===== src/rtl/gcn_readout_pkg.sv =====
// Shared types for the GCN readout stage.
//   argmax_state_t : sequencer states of arg_max_readout
package gcn_readout_pkg;

   typedef enum logic [2:0] {
      IDLE,
      READ,
      WAIT,
      WRITE,
      DONE
   } argmax_state_t;

endpackage


===== src/rtl/argmax_row.sv =====
// Combinational argmax over one result row.
//   row : WEIGHT_COLS scores; column c occupies bits [c*DOT_PROD_WIDTH +: DOT_PROD_WIDTH]
//   idx : index of the largest score; ties go to the lowest column
module argmax_row
   import gcn_readout_pkg::*;
#(
   parameter int unsigned WEIGHT_COLS       = 3,
   parameter int unsigned DOT_PROD_WIDTH    = 16,
   parameter int unsigned SIGNED_CMP        = 1,
   parameter int unsigned MAX_ADDRESS_WIDTH = $clog2(WEIGHT_COLS)
) (
   input  logic [WEIGHT_COLS*DOT_PROD_WIDTH-1:0] row,
   output logic [MAX_ADDRESS_WIDTH-1:0]          idx
);

   logic [DOT_PROD_WIDTH-1:0] best_val;
   logic [DOT_PROD_WIDTH-1:0] cur_val;
   logic                      greater;

   // Linear scan; only a strictly greater score replaces the running best, so the
   // earliest column wins every tie and an all-equal row yields 0.
   always_comb begin
      best_val = row[DOT_PROD_WIDTH-1:0];
      idx      = '0;
      cur_val  = '0;
      greater  = 1'b0;
      for (int unsigned c = 1; c < WEIGHT_COLS; c++) begin
         cur_val = row[c*DOT_PROD_WIDTH +: DOT_PROD_WIDTH];
         if (SIGNED_CMP != 0) begin
            greater = $signed(cur_val) > $signed(best_val);
         end else begin
            greater = cur_val > best_val;
         end
         if (greater) begin
            best_val = cur_val;
            idx      = MAX_ADDRESS_WIDTH'(c);
         end
      end
   end

endmodule


===== src/rtl/arg_max_readout.sv =====
// Readout stage: scans NUM_OF_NODES result rows, writes each row's argmax class index.
//   clk, reset            : clock, asynchronous active-high reset
//   start                 : level request, sampled only in IDLE
//   read_en/read_addr     : row read strobe and row address (data returns next cycle)
//   read_data             : row of WEIGHT_COLS scores
//   write_en/write_addr   : result write strobe and node index
//   write_data            : argmax class index
//   busy                  : pass in progress (READ/WAIT/WRITE)
//   done                  : pass finished; held while start stays high
module arg_max_readout
   import gcn_readout_pkg::*;
#(
   parameter int unsigned NUM_OF_NODES      = 6,
   parameter int unsigned WEIGHT_COLS       = 3,
   parameter int unsigned DOT_PROD_WIDTH    = 16,
   parameter int unsigned SIGNED_CMP        = 1,
   parameter int unsigned NODE_ADDR_WIDTH   = $clog2(NUM_OF_NODES),
   parameter int unsigned MAX_ADDRESS_WIDTH = $clog2(WEIGHT_COLS)
) (
   input  logic                                  clk,
   input  logic                                  reset,
   input  logic                                  start,
   output logic                                  read_en,
   output logic [NODE_ADDR_WIDTH-1:0]            read_addr,
   input  logic [WEIGHT_COLS*DOT_PROD_WIDTH-1:0] read_data,
   output logic                                  write_en,
   output logic [NODE_ADDR_WIDTH-1:0]            write_addr,
   output logic [MAX_ADDRESS_WIDTH-1:0]          write_data,
   output logic                                  busy,
   output logic                                  done
);

   localparam logic [NODE_ADDR_WIDTH-1:0] LAST_NODE = NODE_ADDR_WIDTH'(NUM_OF_NODES - 1);

   argmax_state_t                state;
   logic [NODE_ADDR_WIDTH-1:0]   node_cnt;
   logic [MAX_ADDRESS_WIDTH-1:0] row_idx;

   argmax_row #(
      .WEIGHT_COLS      (WEIGHT_COLS),
      .DOT_PROD_WIDTH   (DOT_PROD_WIDTH),
      .SIGNED_CMP       (SIGNED_CMP),
      .MAX_ADDRESS_WIDTH(MAX_ADDRESS_WIDTH)
   ) u_argmax_row (
      .row(read_data),
      .idx(row_idx)
   );

   // Outputs are registered alongside the state: each branch loads the values that belong
   // to the state being entered, so they stay a pure function of the current state.
   // write_data doubles as the result register: loaded in WAIT, presented in WRITE.
   always_ff @(posedge clk or posedge reset) begin
      if (reset) begin
         state      <= IDLE;
         node_cnt   <= '0;
         read_en    <= 1'b0;
         read_addr  <= '0;
         write_en   <= 1'b0;
         write_addr <= '0;
         write_data <= '0;
         busy       <= 1'b0;
         done       <= 1'b0;
      end else begin
         read_en    <= 1'b0;
         read_addr  <= '0;
         write_en   <= 1'b0;
         write_addr <= '0;
         write_data <= '0;
         busy       <= 1'b0;
         done       <= 1'b0;
         unique case (state)
            IDLE: begin
               if (start) begin
                  state    <= READ;
                  node_cnt <= '0;
                  read_en  <= 1'b0 | 1'b1;
                  busy     <= 1'b1;
               end
            end
            READ: begin
               state <= WAIT;
               busy  <= 1'b1;
            end
            WAIT: begin
               state      <= WRITE;
               write_en   <= 1'b1;
               write_addr <= node_cnt;
               write_data <= row_idx;
               busy       <= 1'b1;
            end
            WRITE: begin
               if (node_cnt == LAST_NODE) begin
                  state <= DONE;
                  done  <= 1'b1;
               end else begin
                  state     <= READ;
                  node_cnt  <= node_cnt + 1'b1;
                  read_en   <= 1'b1;
                  read_addr <= node_cnt + 1'b1;
                  busy      <= 1'b1;
               end
            end
            DONE: begin
               // Leaving DONE needs start to drop, so a held start never retriggers a pass.
               if (start) begin
                  done <= 1'b1;
               end else begin
                  state <= IDLE;
               end
            end
            default: state <= IDLE;
         endcase
      end
   end

endmodule


===== config.mk =====
export PLATFORM = asap7
export DESIGN_NAME = arg_max_readout
export DESIGN_NICKNAME = d
export VERILOG_FILES = /design/src/rtl/gcn_readout_pkg.sv /design/src/rtl/argmax_row.sv /design/src/rtl/arg_max_readout.sv
export SDC_FILE = /design/constraint.sdc
export NUM_CORES = 1
export LEC_CHECK = 0
export ABC_AREA = 1
export BUFFER_PORTS_ARGS = -buffer_cell BUFx3_ASAP7_75t_R
export CAP_MARGIN = 20
export CORE_MARGIN = 1.5
export CORE_UTILIZATION = 35
export CORNER = TC
export CTS_CLUSTER_SIZE = 20
export DETAILED_ROUTE_END_ITERATION = 8
export GPL_TIMING_DRIVEN = 0
export PLACE_DENSITY = 0.61
export SLEW_MARGIN = 15
export SYNTH_ARGS = -nofsm -noshare
export SYNTH_HDL_FRONTEND = slang
export SYNTH_HIERARCHICAL = 1
export SYNTH_MINIMUM_KEEP_SIZE = 0
export SYNTH_SLANG_ARGS = --single-unit

===== constraint.sdc =====
# times in ps, capacitances in fF
create_clock -name clk -period 510 [get_ports clk]
set_input_delay 51 -clock clk [delete_from_list [all_inputs] [get_ports clk]]
set_output_delay 51 -clock clk [all_outputs]
set_load 1 [all_outputs]

==> flow_summary.toml, run 1 <==
[timing]
rsz0062_at_grt = "false"
fin_skew_ps = 2.658
report.final.setup_viol = 0
setup-tns-final_ps = 0
hold_viol = 0
relSlewSlack = 0.5436
tightest_slew_ps = 146.0
period_share = 0.7550
max_freq_mhz = 2597
min_period_ps = 385.0
slew_viol_final = 0

[pwr]
power_leakage_nw = 38.44
peakVddDrop_mv = 1.571
clkPwrFrac = 0.107
pwr-share-comb = 0.659
power_switching_mw = 0.1309
swShare = 0.4667
power_density_nw_per_um2 = 5116
seqPwrFrac = 0.234
p_int_mw = 0.1495

[routing]
m4_length_um = 39
finalWirelength_um = 862
dr_wl_m3_um = 442
drt-m2-wl_um = 334
drt-vias-per-instance = 5.516
drtAntennaViolNets = 0
initialDrtViolationCount = 16
num_vias = 3238
drcViolationCount = 0
dr.pass1.iters = 2
wire_per_inst_um = 1.468

[placement]
gp_congestion = 0.5182
dpl.hpwl_um = 783.5
portBuffers = 54
place_inst = 583

[final_layout]
layout.nets = 555
final_cells = 587
antenna_cells = 0
area.growth.synth_to_final_pct = 18.09
drive_above_1_share = 0.2922
final_cell_mix = "76 x INVx1, 76 x NOR2x1, 63 x BUFx3, 60 x NAND2x1, 50 x OAI21x1"

[logic_synthesis]
yosys_warnings = 33
syn-instance-count = 428
ys_ff_latch = 18
netlist.area_leader.share = 0.1470
netlist_area_um2 = 46.42
yosysSeqAreaShare = 0.1470
synth_cell_types = 33
synth_top_area_cell = "DFFASRHQNx1"
avgSynthCellArea_um2 = 0.1085
synth_area_leaders = "DFFASRHQNx1 15%, NOR2x1 14%, OAI21x1 13%, NAND2x1 11%, AOI21x1 9.0%"

[worst_setup_path]
required_ps = 545
critPathArrivalTime_ps = 420
crit_type = "in2reg"
cp-end-kind = "flop"
path_max_fanout = 10
start_kind = "primary input"

[global_route]
grt_overflow = 0
grtUsageTotal = 0.05200
grt_pass1_wl_um = 1461
grt_max_degree = 19
grt_pass1_vias = 3256

[run_status]
status = "completed"

[die]
die-area_um2 = 210.7
initial_core_util = 0.3559
io_pins = 63
coreArea_um2 = 130.4
die_w_um = 14.52
rows = 42
dieHeight_um = 14.52

[cts]
cts_sinks = 18
clk_transition_reported_paths_ps = 20
clockBufferDepth = 2
cts_resized = 0
hold_buffers = 0
root_buffer = "BUFx4"
cts_buffers = 3
htree_levels = 1
clkLatencyLatePin_ps = 51
cts_setup_buffers = 0
cts_tree = "built"

[flow_run]
maxCapViolations = 0

[min_path]
hp-class = "in2reg"
worst paths after layout:
path | start | end | slack (ps) | cells after the start
min in group asynchronous | reset | busy | 30 | 2
max in group asynchronous | reset | read_addr[0] | 453 | 2
max | read_data[7] | write_data[1] | 125 | 18
max reg2reg | state[2] | node_cnt[1] | 299 | 5
min reg2reg | node_cnt[2] | node_cnt[2] | 66 | 1
min | start | busy | 27 | 3
power groups by stage:
| stage | combinational [mW] | clock [mW] | sequential, mW |
|---|---|---|---|
| 6_report | 0.185 | 0.0299 | 0.0656 |
| 5_1_grt | 0.195 | 0.0318 | 0.0664 |
| 3_5_place_dp | 0.187 | 0 | 0.0668 |
| 2_1_floorplan | 0.149 | 0 | 0.0659 |
| 4_1_cts | 0.187 | 0.0303 | 0.0657 |
| 3_3_place_gp | 0.185 | 0 | 0.0665 |
layout make-up:
| cell class | instances | area (um2) |
|---|---|---|
| timing repair buffer | 54 | 4.724 |
| inverter | 80 | 3.601 |
| tie | 18 | 0.7873 |
| fill | 706 | 75.61 |
| sequential | 18 | 6.823 |
| clock buffer | 4 | 0.4811 |
| tap | 84 | 2.449 |
| multi-input combinational | 313 | 34.25 |
| buffer | 16 | 1.706 |
per-layer routing:
metal,vias up,GRT usage
M6,0,0
M1,1429,-
M2,1665,0.1104
M7,-,0
M3,101,0.1126
M5,4,0.01715
M4,39,0.009953
synth_stat cells, drive strengths merged:
library cell  number
BUF               16
OAI21             50
DFFASRHQN         18
XNOR2             13
TIEHI              1
AO21               1
AOI21             36
MAJ                1
AOI22              3
NOR3               5
XOR2              20
AND2              22
NAND2             65
NOR2              80
INV               80
OA21               5
AO22               2
OR3                2
AND3               2
NAND3              5
OR2                1
per-stage QoR:
step / setup WS (ps) / total power, mW / hold WS [ps] / instance area [um2] / util
after global routing: 107.0 / 0.2936 / 27.34 / 54.82 / 0.4203
after floorplan: 98.22 / 0.2147 / 62.36 / 47.17 / -
after CTS: 122.4 / 0.2833 / 26.92 / 54.82 / 0.4203
final: 125.0 / 0.2805 / 27.30 / 54.82 / 0.4203
after detailed placement: 68.93 / 0.2534 / 66.78 / 54.34 / 0.4166
after global placement: 71.14 / 0.2512 / 66.21 / 54.34 / 0.4166
critical path: stages:
cell	delay, ps
BUFx3	19
XOR2x2	39
NOR2x1	12
NAND2x1	16
NOR2x1	16
AOI21x1	16
BUFx6f	24
OAI21x1	20
BUFx3	36
AND2x2	28
OAI21x1	13
NAND2x1	17
NOR2x1	13
AND2x2	25
NAND2x1	11
OAI21x1	16
AND2x2	23
AND2x2	19
state kept, by name, summed over array words and instances, names as in the netlist:
register	count
read_addr	3
node_cnt	3
state	3
write_data	2
read_en	1
busy	1
done	1
write_addr	3
write_en	1
cell families after synthesis:
| family | after synthesis | share of synthesized area |
|---|---|---|
| AOI/OAI and AO/OA | 97 | 0.2440 |
| xor gates and xnor gates | 33 | 0.1153 |
| adders and majority gates | 1 | 0.002827 |
| buffers and inverters | 96 | 0.1143 |
| DFF | 18 | 0.1470 |
| other | 1 | 0.0009422 |
| and+or+nand+nor | 182 | 0.3756 |
No activity file was read; power rests on OpenSTA's default activity.
==> run 2, diff against run 1 <==
ABC_AREA = 0   (was 1)
PLACE_DENSITY = 0.65   (was 0.61)
clock period = 350 ps   (was 510 ps; I/O delays follow)
==> flow_summary.toml, run 2 <==
[timing]
hold_viol = 0
setup_ws_ps = -98.87
period_share = 1.282
min_period_ps = 448.9
report.final.setup_viol = 2
setup-tns-final_ps = -196.3
timing.hold.ws_ps = 20.00
tightest_slew_ps = 147.9
slew_viol_final = 0
relSlewSlack = 0.5378
fin_skew_ps = 3.861
rsz0062_at_grt = "true"
max_freq_mhz = 2228

[global_route]
grtUsageTotal = 0.05574
grt_overflow = 0
grt_max_degree = 19
grt_pass1_wl_um = 1217
grt_pass1_vias = 2654

[pwr]
power_leakage_nw = 33.56
power_density_nw_per_um2 = 8105
total_power_mw = 0.3472
peakVddDrop_mv = 2.792

[logic_synthesis]
avgSynthCellArea_um2 = 0.1145
ys_ff_latch = 18
netlist_area_um2 = 32.51
synth_cell_types = 37
syn-instance-count = 284
synth_area_leaders = "DFFASRHQNx1 21%, INVx1 7.4%, AND2x2 6.7%, OA211x2 6.5%, AO21x1 5.9%"
yosysMostFrequentCell = "INVx1"
netlist.area_leader.share = 0.2099
yosys_warnings = 33
yosysSeqAreaShare = 0.2099
synth_top_area_cell = "DFFASRHQNx1"
synth_flop_cell = "DFFASRHQNx1"
async_flop_share = 1.000
synth_commonest_cells = "55 x INVx1, 25 x AND2x2, 22 x AO21x1"

[cts]
clk_transition_reported_paths_ps = 29
root_buffer = "BUFx2"
clkLatencyLatePin_ps = 43
cts_buffers = 3
cts_tree = "built"
hold_buffers = 0
htree_levels = 1
cts_sinks = 18
clockBufferDepth = 2

[final_layout]
final_common_cell = "BUFx3"
nFillCells = 503
final_cells = 448
post-route-util = 0.4716
layout.nets = 431
antenna_cells = 0
final_cell_mix = "71 x BUFx3, 55 x INVx1, 25 x AND2x2, 22 x AO21x1"
area.growth.synth_to_final_pct = 31.75
stdcell_area_um2 = 42.84
drive_above_1_share = 0.4815

[routing]
dr.pass1.iters = 3
drt-m2-wl_um = 272
wire_per_inst_um = 1.643
drcViolationCount = 0
drt-vias-per-instance = 6.217
m4_length_um = 60
drtAntennaViolNets = 0
initialDrtViolationCount = 55
finalWirelength_um = 736
dr_wl_m3_um = 345
num_vias = 2785

[worst_setup_path]
start_kind = "primary input"
r2r_cells = 6
critPathArrivalTime_ps = 488
rrSetupSlack_ps = 122
r2r-start = "state[0]"
rr_endpoint = "node_cnt[1]"
required_ps = 389
crit_type = "in2reg"
cp-end-kind = "flop"
path_max_fanout = 5

[die]
die-area_um2 = 159.7
coreArea_um2 = 90.83
io_pins = 63
initial_core_util = 0.3579
rows = 35
die_w_um = 12.64
dieHeight_um = 12.64

[placement]
portBuffers = 62
place_inst = 433
dpl.hpwl_um = 623.3
dp_slack_ps = -156.6
gp_congestion = 0.5333
place_area_um2 = 40.85

[run_status]
violations = "setup timing"
status = "complete, but fails checks"

[min_path]
hp-class = "in2async"

[flow_run]
maxCapViolations = 0
==> run 2: cell types whose count changed after synthesis, sizes merged, moves of 10 or more <==
cell	before	now
AOI21	36	3
OR3	2	12
AO21	1	23
NOR2	80	10
OA211	0	18
NAND2	65	12
INV	80	58
XOR2	20	5
OAI21	50	2
AND3	2	15
==> run 2: final cells by class <==
type / instances / area (um2) / area share
clock buffer: 3 / 0.2187 / 0.005106
buffer: 10 / 1.050 / 0.02451
tap: 70 / 2.041 / 0.04765
inverter: 58 / 2.595 / 0.06059
tie: 18 / 0.7873 / 0.01838
sequential: 18 / 6.823 / 0.1593
timing repair buffer: 74 / 7.159 / 0.1671
multi-input combinational: 197 / 22.16 / 0.5174
==> run 2: worst max-delay path, stage by stage <==
cell and delay, ps:
BUFx12f 13, XNOR2x1 18, OA211x2 37, OA211x2 40
OA211x2 39, AO221x1 42, BUFx6f 25, OA211x2 35
OR5x1 38, OR5x1 45, OR5x1 44, OA21x2 27
OA31x2 26, AND2x2 20
==> run 2: cell families after synthesis <==
group,synth area share
flip-flops,0.2099
adder cells (fa/ha/maj),0.04036
AO/OA/AOI/OAI,0.3184
AND/OR/NAND/NOR,0.2363
buffers and inverters,0.1090
XOR/XNOR,0.08475
other,0.001345
==> run 2: report_power, final <==
part | leakage [nW] | internal, mW | total [mW] | switching [mW]
sequential | 2.83 | 0.0817 | 0.0990 | 0.0173
clock | 0.205 | 0.00896 | 0.0257 | 0.0168
combinational | 30.5 | 0.129 | 0.222 | 0.0934
total | 33.6 | 0.220 | 0.347 | 0.127
==> run 2: worst max path at each step <==
stage                   from       endpoint  slack, ps  cells after the start
3_3_place_gp   read_data[26]  write_data[1]       -155                     15
4_1_cts        read_data[10]  write_data[1]        -96                     14
2_1_floorplan  read_data[10]  write_data[1]       -111                     13
5_1_grt        read_data[10]  write_data[1]       -106                     14
6_report       read_data[25]  write_data[1]        -99                     14
3_5_place_dp   read_data[26]  write_data[1]       -157                     15
==> run 2: repair_timing <==
action / 4_1_cts / 5_1_grt
setup endpoints to repair: 2 / 2
resized for setup: 13 / 1
setup buffers: 9 / 2
gates cloned: 1 / 0
pin swaps: 1 / 4
endpoints found under the hold margin: 0 / 0
==> run 2: metal layers <==
layer / share of wire / global-route usage / vias to the layer above
M1: - / - / 1149
M2: 0.37 / 0.1206 / 1462
M3: 0.47 / 0.1093 / 137
M4: 0.082 / 0.01179 / 37
M5: 0.077 / 0.03031 / 0
M6: 0 / 0 / 0
M7: 0 / 0 / -
==> run 3, diff against run 2 <==
PLACE_DENSITY = 0.63   (was 0.65)
clock period = 530 ps   (was 350 ps; I/O delays follow)
==> flow_summary.toml, run 3 (same netlist as run 2, synthesis figures left out) <==
[worst_setup_path]
r2r-start = "state[0]"
required_ps = 558
crit_type = "in2reg"
crit_start = "read_data[25]"
rr_endpoint = "node_cnt[1]"
path_max_fanout = 10
start_kind = "primary input"
critPathArrivalTime_ps = 533
r2r_cells = 6
rrSetupSlack_ps = 302
cp-end-kind = "flop"
critPathCapture = "write_data[1]"

[timing]
rsz0062_at_grt = "false"
slew_viol_final = 0
report.final.setup_viol = 0
fin_skew_ps = 3.168
period_share = 0.9542
relSlewSlack = 0.5447
setup_ws_ps = 24.27
tightest_slew_ps = 145.7
setup-tns-final_ps = 0
hold_viol = 0
max_freq_mhz = 1977
min_period_ps = 505.7

[final_layout]
final_cell_mix = "62 x BUFx3, 55 x INVx1, 25 x AND2x2, 22 x AO21x1"
post-route-util = 0.4507
stdcell_area_um2 = 40.94
final_common_cell = "BUFx3"
drive_above_1_share = 0.4617
final_cells = 436
antenna_cells = 0
layout.nets = 419
area.growth.synth_to_final_pct = 25.92

[routing]
drt-m2-wl_um = 298
initialDrtViolationCount = 46
m4_length_um = 67
dr_wl_m3_um = 325
finalWirelength_um = 734
wire_per_inst_um = 1.683
drtAntennaViolNets = 0
drcViolationCount = 0
dr.pass1.iters = 4
drt-vias-per-instance = 6.372
num_vias = 2778

[placement]
place_area_um2 = 40.72
dp_slack_ps = -20.54
place_inst = 433
dpl.hpwl_um = 628.8
portBuffers = 62
gp_congestion = 0.5328

[cts]
cts_setup_buffers = 0
clk_transition_reported_paths_ps = 28
htree_levels = 1
clockBufferDepth = 2
cts_sinks = 18
cts_resized = 0
cts_buffers = 3
root_buffer = "BUFx2"
clkLatencyLatePin_ps = 44
hold_buffers = 0
cts_tree = "built"

[die]
die-area_um2 = 159.7
initial_core_util = 0.3579
coreArea_um2 = 90.83
die_w_um = 12.64
rows = 35
dieHeight_um = 12.64
io_pins = 63

[global_route]
grt_max_degree = 19
grt_pass1_wl_um = 1178
use_m2 = 0.1268
grt_use_m3 = 0.1022
grtUsageTotal = 0.05454
grt_overflow = 0
grt_pass1_vias = 2484
grt_busiest_layer = "M2"
grt.m4_usage = 0.01326

[pwr]
peakVddDrop_mv = 2.031
power_density_nw_per_um2 = 5475
power_leakage_nw = 30.67

[min_path]
hp-class = "in2async"

[flow_run]
maxCapViolations = 0

[run_status]
status = "completed"
## run 3: cell count changes in the layout (fill, tap and decap cells not counted), sizes merged
cell	delta
BUF	-12
## run 3: metal layers
layer | part of all wire | vias up
M3 | 0.44 | 171
M7 | 0 | -
M5 | 0.059 | 0
M6 | 0 | 0
M1 | - | 1127
M4 | 0.091 | 33
M2 | 0.41 | 1447
## run 3: final cells by class
class	instances	area (um2)
multi-input combinational	197	22.10
tie	18	0.7873
timing repair buffer	62	5.424
clock buffer	3	0.2187
inverter	58	2.595
tap	70	2.041
fill	533	49.89
buffer	10	0.9477
sequential	18	6.823
## run 3: where the power goes
group          switching [mW]  total (mW)  leakage [nW]  internal (mW)
Clock                  0.0113      0.0172         0.205        0.00591
Sequential             0.0116      0.0655          2.83         0.0540
Combinational          0.0609       0.141          27.6         0.0805
Total                  0.0837       0.224          30.7          0.140
## run 3: worst min path at each step
stage	cells after the start	to
finish	2	write_addr[2]
detailed placement	1	state[0]
global route	3	state[2]
global placement	1	state[0]
CTS	2	write_en
floorplan	1	busy
## run 3: worst max-delay path, cell delays in order
cell	delay, ps
BUFx3	19
XNOR2x1	21
OA211x2	39
OA211x2	41
OA211x2	42
AO221x1	38
BUFx6f	24
NAND2x1	23
BUFx2	43
AO21x1	27
XNOR2x2	35
OR5x1	53
AOI21x1	22
OA31x2	32
AND2x2	19
## run 3: per-stage QoR
stage	hold slack [ps]	power, mW
after floorplan	68.03	0.1724
after global placement	77.68	0.2073
after detailed placement	78.35	0.2088
after CTS	39.16	0.2258
after global routing	39.01	0.2341
final	37.87	0.2242
